<file path="src/rtl/scroll_message_ctrl.sv">
// -----------------------------------------------------------------------------
// scroll_message_ctrl
//
// Scheduler for a 4-digit, 7-segment scan path. Holds a small buffer of 4-bit
// character codes and time-multiplexes a scrolling 4-character window onto the
// active-low anodes an3..an0 (an3 is the leftmost digit).
//
// Every digit slot is DIGIT_CYCLES clkdv cycles long. The first cycle of a slot
// is a blank/load cycle: all anodes are off and the character for the slot is
// fetched into out. The remaining DIGIT_CYCLES-1 cycles light only that digit.
// Blanking between digits stops the previous digit's code from ghosting onto
// the next one.
//
// After SCROLL_SCANS complete 4-digit scans the window start (offset) advances
// by one character, modulo the latched message length. wrap pulses for one
// cycle whenever offset returns to 0.
//
// Parameters
//   MSG_DEPTH     buffer entries (power of 2, 2..16)
//   DIGIT_CYCLES  clkdv cycles per digit slot (1 load + lit cycles), >= 2
//   SCROLL_SCANS  complete scans per one-character scroll step, >= 1
//
// Ports
//   clkdv    in   scan clock; all logic runs on its rising edge
//   reset    in   asynchronous, active-low reset
//   wr_en    in   buffer write strobe, accepted in any state
//   wr_addr  in   buffer write index; indices >= MSG_DEPTH are dropped
//   wr_data  in   character code to store
//   msg_len  in   message length in characters, latched when scanning starts
//   run      in   level: 1 = scroll/display, 0 = return to idle
//   an3..an0 out  digit anodes, active-low
//   out      out  character code for the currently enabled digit
//   busy     out  1 while scanning
//   wrap     out  one-cycle pulse when the scroll offset returns to 0
// -----------------------------------------------------------------------------
module scroll_message_ctrl #(
    parameter int MSG_DEPTH    = 16,
    parameter int DIGIT_CYCLES = 4,
    parameter int SCROLL_SCANS = 64
) (
    input  logic       clkdv,
    input  logic       reset,
    input  logic       wr_en,
    input  logic [3:0] wr_addr,
    input  logic [3:0] wr_data,
    input  logic [4:0] msg_len,
    input  logic       run,
    output logic       an3,
    output logic       an2,
    output logic       an1,
    output logic       an0,
    output logic [3:0] out,
    output logic       busy,
    output logic       wrap
);

    localparam int AW = $clog2(MSG_DEPTH);
    localparam int CW = (DIGIT_CYCLES > 1) ? $clog2(DIGIT_CYCLES) : 1;
    localparam int SW = $clog2(SCROLL_SCANS) + 1;

    localparam logic [CW-1:0] CYC_LAST  = CW'(DIGIT_CYCLES - 1);
    localparam logic [SW-1:0] SCAN_LAST = SW'(SCROLL_SCANS - 1);
    localparam logic [4:0]    DEPTH_LEN = 5'(MSG_DEPTH);

    typedef enum logic {
        ST_IDLE = 1'b0,
        ST_SCAN = 1'b1
    } state_t;

    // -------------------------------------------------------------------------
    // Message buffer. Cleared by reset, so it is kept in flops rather than a
    // RAM. Each entry decodes its own write enable; an out-of-range wr_addr
    // simply matches no entry and the write is dropped.
    // -------------------------------------------------------------------------
    logic [3:0] msg_mem [MSG_DEPTH];

    genvar gi;
    generate
        for (gi = 0; gi < MSG_DEPTH; gi++) begin : g_entry
            always_ff @(posedge clkdv or negedge reset) begin
                if (!reset) begin
                    msg_mem[gi] <= 4'b0000;
                end else if (wr_en && (wr_addr == 4'(gi))) begin
                    msg_mem[gi] <= wr_data;
                end
            end
        end
    endgenerate

    // -------------------------------------------------------------------------
    // Scan state
    // -------------------------------------------------------------------------
    state_t         state_reg;
    logic [4:0]     len_reg;      // latched message length, 1..MSG_DEPTH
    logic [AW-1:0]  offset_reg;   // buffer index shown on an3
    logic [AW-1:0]  ptr_reg;      // buffer index for the current slot
    logic [1:0]     slot_reg;     // 0 = an3 .. 3 = an0
    logic [CW-1:0]  cyc_reg;      // cycle within slot, 0 = load cycle
    logic [SW-1:0]  scan_reg;     // completed scans since last scroll step
    logic [3:0]     anodes_reg;   // {an3, an2, an1, an0}
    logic [3:0]     out_reg;
    logic           busy_reg;
    logic           wrap_reg;

    // Successor helpers. Both pointers walk the buffer modulo len_reg, which
    // also makes a short message repeat across the four digits.
    logic           cyc_last;
    logic           slot_last;
    logic           scan_done;
    logic           scroll_step;
    logic [4:0]     ptr_plus;
    logic [4:0]     offset_plus;
    logic [AW-1:0]  ptr_inc;
    logic [AW-1:0]  offset_inc;
    logic [AW-1:0]  offset_next;
    logic [4:0]     len_clamped;

    always_comb begin
        cyc_last    = (cyc_reg == CYC_LAST);
        slot_last   = (slot_reg == 2'd3);
        scan_done   = cyc_last && slot_last;
        scroll_step = scan_done && (scan_reg == SCAN_LAST);

        ptr_plus    = 5'(ptr_reg) + 5'd1;
        offset_plus = 5'(offset_reg) + 5'd1;
        ptr_inc     = (ptr_plus == len_reg) ? '0 : AW'(ptr_plus);
        offset_inc  = (offset_plus == len_reg) ? '0 : AW'(offset_plus);
        offset_next = scroll_step ? offset_inc : offset_reg;

        len_clamped = (msg_len > DEPTH_LEN) ? DEPTH_LEN : msg_len;
    end

    // -------------------------------------------------------------------------
    // Controller FSM. Every output is registered and describes the cycle that
    // follows the edge, so the anode pattern is computed from the position
    // the counters move to.
    // -------------------------------------------------------------------------
    always_ff @(posedge clkdv or negedge reset) begin
        if (!reset) begin
            state_reg  <= ST_IDLE;
            len_reg    <= 5'd0;
            offset_reg <= '0;
            ptr_reg    <= '0;
            slot_reg   <= 2'd0;
            cyc_reg    <= '0;
            scan_reg   <= '0;
            anodes_reg <= 4'b1111;
            out_reg    <= 4'b0000;
            busy_reg   <= 1'b0;
            wrap_reg   <= 1'b0;
        end else begin
            wrap_reg <= 1'b0;

            case (state_reg)
                ST_IDLE: begin
                    anodes_reg <= 4'b1111;
                    busy_reg   <= 1'b0;
                    if (run && (msg_len != 5'd0)) begin
                        state_reg  <= ST_SCAN;
                        len_reg    <= len_clamped;
                        offset_reg <= '0;
                        ptr_reg    <= '0;
                        slot_reg   <= 2'd0;
                        cyc_reg    <= '0;
                        scan_reg   <= '0;
                        busy_reg   <= 1'b1;
                    end
                end

                ST_SCAN: begin
                    if (!run) begin
                        state_reg  <= ST_IDLE;
                        offset_reg <= '0;
                        ptr_reg    <= '0;
                        slot_reg   <= 2'd0;
                        cyc_reg    <= '0;
                        scan_reg   <= '0;
                        anodes_reg <= 4'b1111;
                        busy_reg   <= 1'b0;
                    end else begin
                        // Load: the buffer read sees the value from before a
                        // write landing on this same edge.
                        if (cyc_reg == '0) begin
                            out_reg <= msg_mem[ptr_reg];
                        end

                        if (cyc_last) begin
                            // Slot ends: next cycle is the following slot's
                            // blank/load cycle.
                            cyc_reg    <= '0;
                            slot_reg   <= slot_reg + 2'd1;
                            anodes_reg <= 4'b1111;
                            ptr_reg    <= slot_last ? offset_next : ptr_inc;
                        end else begin
                            // Light only this slot's digit (an3 is bit 3).
                            cyc_reg    <= cyc_reg + CW'(1);
                            anodes_reg <= ~(4'b1000 >> slot_reg);
                        end

                        if (scan_done) begin
                            if (scroll_step) begin
                                scan_reg   <= '0;
                                offset_reg <= offset_inc;
                                wrap_reg   <= (offset_inc == '0);
                            end else begin
                                scan_reg <= scan_reg + SW'(1);
                            end
                        end
                    end
                end

                default: begin
                    state_reg  <= ST_IDLE;
                    anodes_reg <= 4'b1111;
                    busy_reg   <= 1'b0;
                end
            endcase
        end
    end

    assign an3  = anodes_reg[3];
    assign an2  = anodes_reg[2];
    assign an1  = anodes_reg[1];
    assign an0  = anodes_reg[0];
    assign out  = out_reg;
    assign busy = busy_reg;
    assign wrap = wrap_reg;

endmodule

</file>
<file path="config.mk">
export PLATFORM = asap7
export DESIGN_NAME = scroll_message_ctrl
export DESIGN_NICKNAME = d
export VERILOG_FILES = /design/src/rtl/scroll_message_ctrl.sv
export SDC_FILE = /design/constraint.sdc
export NUM_CORES = 1
export LEC_CHECK = 0
export CORE_MARGIN = 2
export CORE_UTILIZATION = 45
export CORNER = WC
export DETAILED_ROUTE_END_ITERATION = 8
export DONT_BUFFER_PORTS = 1
export PLACE_DENSITY_LB_ADDON = 0.08
export SYNTH_ARGS = -nofsm -noshare
export SYNTH_HDL_FRONTEND = slang
export SYNTH_SLANG_ARGS = --single-unit
export TNS_END_PERCENT = 20
</file>
<file path="constraint.sdc">
# times in ps, capacitances in fF
create_clock -name clkdv -period 990 [get_ports clkdv]
set_clock_uncertainty 15 [all_clocks]
set_input_delay 49.5 -clock clkdv [delete_from_list [all_inputs] [get_ports clkdv]]
set_output_delay 49.5 -clock clkdv [all_outputs]
set_load 5 [all_outputs]
</file>
==> impl_summary.log <==
INFO  metric yosysUniqueCellTypes = 31
INFO  metric timing.critical_path.fanout_max = 11
INFO  metric yosys_warnings = 1
INFO  metric hold-worst-slack = 5.59 ps
INFO  metric ratio_of_cells_with_drive_above_1_in_the_final_layout = 24.5%
INFO  metric drt_first_pass_iters = 4
INFO  metric synth_ff_type = DFFASRHQNx1_ASAP7_75t_R
INFO  metric gr-usage-all-layers = 6.53%
INFO  metric max_freq = 1.64 GHz
INFO  metric worst_ir_drop_vdd = 0.864 mV
INFO  metric worst_slew_pin_slew = 228 ps
INFO  metric detail_route_antenna_nets = 0
INFO  metric fp-row-count = 48
INFO  metric m3RoutedLength = 801 µm
INFO  metric final_critical_path_setup_slack = 380 ps
INFO  metric max_cap_viol_count = 0
INFO  metric timing.critical_path.arrival = 686 ps
INFO  metric yosys-top-cells-count = DFFASRHQNx1_ASAP7_75t_R (99), NAND2x1_ASAP7_75t_R (72), INVx1_ASAP7_75t_R (71), AO21x1_ASAP7_75t_R (58), OA21x2_ASAP7_75t_R (49)
INFO  metric die-height = 17.3 µm
INFO  metric largest_reg_flops = 64
INFO  metric wl_per_cell = 2.02 µm
INFO  metric area_growth = 12.4%
INFO  metric max-clock-path-buffers = 2
INFO  metric netlist_area = 80.1 µm²
INFO  metric finalCoreUtilization = 52.3%
INFO  metric seqPwrFrac = 46.5%
INFO  metric netlist_instances = 588
INFO  metric synth_seq_cells = 99
INFO  metric detailedPlace.worstSlack = 376 ps
INFO  metric pwr-share-clk = 23.2%
INFO  metric floorplan.io_pins = 27
INFO  metric fraction_of_the_cycle_the_final_worst_path_needs = 61.6%
INFO  metric synthesis.area_per_instance = 0.136 µm²
INFO  metric worstSetupStartpointType = flip-flop
INFO  metric die_area = 301 µm²
INFO  metric grt_overflow = 0
INFO  metric clock_tree.htree_level_count = 3
INFO  metric cts.reportedPaths.clkPinSlew = 44 ps
INFO  metric drv_slew = 0
INFO  metric dp_hpwl = 1.11 mm
INFO  metric routed_wl = 1.63 mm
INFO  metric required = 1066 ps
INFO  metric timing_worst_setup_path_type = flip-flop to flip-flop
INFO  metric insertion_delay = 99 ps
INFO  metric grt_setup_unrepaired = no
INFO  metric vias_in_the_first_global_route = 4972
INFO  metric io_buffer_count = 0
INFO  metric total_power = 0.242 mW
INFO  metric timing.hold.worst.class = input port to flip-flop
INFO  metric post-synth-top-area-cell = DFFASRHQNx1_ASAP7_75t_R
INFO  metric n_antenna_cell = 0
INFO  metric p_switching = 0.0792 mW
INFO  metric leakage = 812 nW
INFO  metric async_flop_share = 100%
INFO  metric cts_tree = done
INFO  metric grt_first_pass_wirelength = 2.57 mm
INFO  metric final_sum_of_negative_setup_slack = 0 ps
INFO  metric synthTopCellsByArea = DFFASRHQNx1_ASAP7_75t_R (47%), NAND2x1_ASAP7_75t_R (7.9%), AO21x1_ASAP7_75t_R (6.3%), OA21x2_ASAP7_75t_R (6.2%), OA211x2_ASAP7_75t_R (5.1%)
INFO  metric worst_setup_ep_type = flip-flop
INFO  metric setup_viol_count_final = 0
INFO  metric clock_tree.root_cell = BUFx4_ASAP7_75t_R
INFO  metric post-route-drc-count = 0
INFO  metric die-width = 17.3 µm
INFO  metric power.density = 2690 mW/mm²
INFO  metric largest_net_degree_at_the_start_of_global_routing = 96
INFO  metric sw_frac_of_total = 32.7%
INFO  metric seq_area_frac_synth = 46.8%
INFO  metric core = 172 µm²
INFO  metric most_frequent_cell_after_synthesis = DFFASRHQNx1_ASAP7_75t_R
INFO  metric internal_power_summed_over_all_cells = 0.162 mW
INFO  metric status = finished clean
INFO  metric drt-vias-per-instance = 7.00
INFO  metric numCtsBuffers = 9
INFO  metric layout_min_cycle_time = 610 ps
INFO  metric detailroute.wirelength.m4 = 139 µm
INFO  metric p_comb_share = 30.3%
INFO  metric dr.first_iter.drc_count = 136
INFO  metric vias = 5635
INFO  metric max-slew-margin-rel = 28.7%
INFO  metric initial_utilization = 46.5%
INFO  metric finish.net_count = 721
INFO  metric final-hold-violation-count = 0
INFO  metric count_of_clock_tree_sinks = 99
INFO  metric gpl.final_weighted_congestion = 0.550
INFO  metric m2_length = 655 µm
INFO  metric fill_cells = 939
INFO  metric synth_top_area_share = 46.8%
-- cell type report --
type                    count  area [µm²]  area share [%]
well taps                  96        2.80            3.11
flip-flops and latches     99        37.5            41.7
repair buffers             40        3.16            3.51
clock inverters             3       0.510           0.567
multi-input cells         384        37.0            41.1
clock buffers              13        1.60            1.78
inverters                  71        3.11            3.45
tie cells                  99        4.33            4.81
-- what timing repair did --
action	CTS	global route
hold endpoints to repair	174	6
setup buffers	0	0
hold buffers	36	3
-- cell families (layout without fill, tap and decap cells) --
kind of cell	count (synthesis)	after routing	synth area share, %
compound gates	154	154	19.6
xor+xnor	5	5	1.00
buf+inv	104	127	6.88
other cells	1	99	0.0546
simple gates	225	225	25.6
flops	99	99	46.8
-- power by group through the flow --
stage / logic (mW) / clock network (mW) / registers (mW)
2_1_floorplan: 0.0630 / 0 / 0.113
3_3_place_gp: 0.0664 / 0 / 0.115
3_5_place_dp: 0.0669 / 0 / 0.115
4_1_cts: 0.0732 / 0.0575 / 0.113
5_1_grt: 0.0774 / 0.0604 / 0.114
6_report: 0.0733 / 0.0562 / 0.113
-- metal layers --
metal  global-route usage, %  vias up  share of wire (%)
M4                      1.85       30                8.6
M1                         -     2115                  -
M3                      13.0      267                 49
M6                         0        0                  0
M7                         0        -                  0
M5                      1.35        0                1.7
M2                      15.5     3223                 40
-- stage by stage --
stage	area, µm²	std cells
after floorplan	84.4	686
after global placement	84.9	750
after detailed placement	84.9	750
after CTS	89.9	802
after global routing	90.1	805
final	90.1	805
-- worst max-delay path: stages, from the launching register on --
cell and delay (ps):
DFFASRHQNx1_ASAP7_75t_R 148, OR3x2_ASAP7_75t_R 84, OR4x1_ASAP7_75t_R 62, OA211x2_ASAP7_75t_R 58, AO221x2_ASAP7_75t_R 71, OA211x2_ASAP7_75t_R 63
OA21x2_ASAP7_75t_R 41, OR4x2_ASAP7_75t_R 62
-- cells in the final DEF (no fill, tap or decap), types with 5 or more instances in the layout --
cell type / count
OR3x1_ASAP7_75t_R: 35
OAI21x1_ASAP7_75t_R: 5
INVx1_ASAP7_75t_R: 71
TIEHIx1_ASAP7_75t_R: 99
BUFx2_ASAP7_75t_R: 38
OA21x2_ASAP7_75t_R: 49
OA211x2_ASAP7_75t_R: 35
AND4x1_ASAP7_75t_R: 12
NAND2x1_ASAP7_75t_R: 72
DFFASRHQNx1_ASAP7_75t_R: 99
AND3x1_ASAP7_75t_R: 36
AO21x1_ASAP7_75t_R: 58
AND2x2_ASAP7_75t_R: 13
BUFx4_ASAP7_75t_R: 9
NOR2x1_ASAP7_75t_R: 34
OR2x2_ASAP7_75t_R: 6
-- final timing paths --
| kind | startpoint | to | slack [ps] | cells after the start |
|---|---|---|---|---|
| max | offset_reg[0]$_DFFE_PN0P_ | ptr_reg[2]$_DFFE_PN0P_ | 380 | 7 |
| min | run | busy$_DFFE_PN0P_ | 6 | 3 |
| max reg2reg | offset_reg[0]$_DFFE_PN0P_ | ptr_reg[2]$_DFFE_PN0P_ | 380 | 7 |
| min reg2reg | busy$_DFFE_PN0P_ | busy$_DFFE_PN0P_ | 68 | 1 |
| max in group asynchronous | reset | msg_mem[42]$_DFFE_PN0P_ | 827 | 5 |
| min in group asynchronous | reset | anodes_reg[1]$_DFF_PN1_ | 24 | 5 |
No activity file was read; power rests on OpenSTA's default activity.
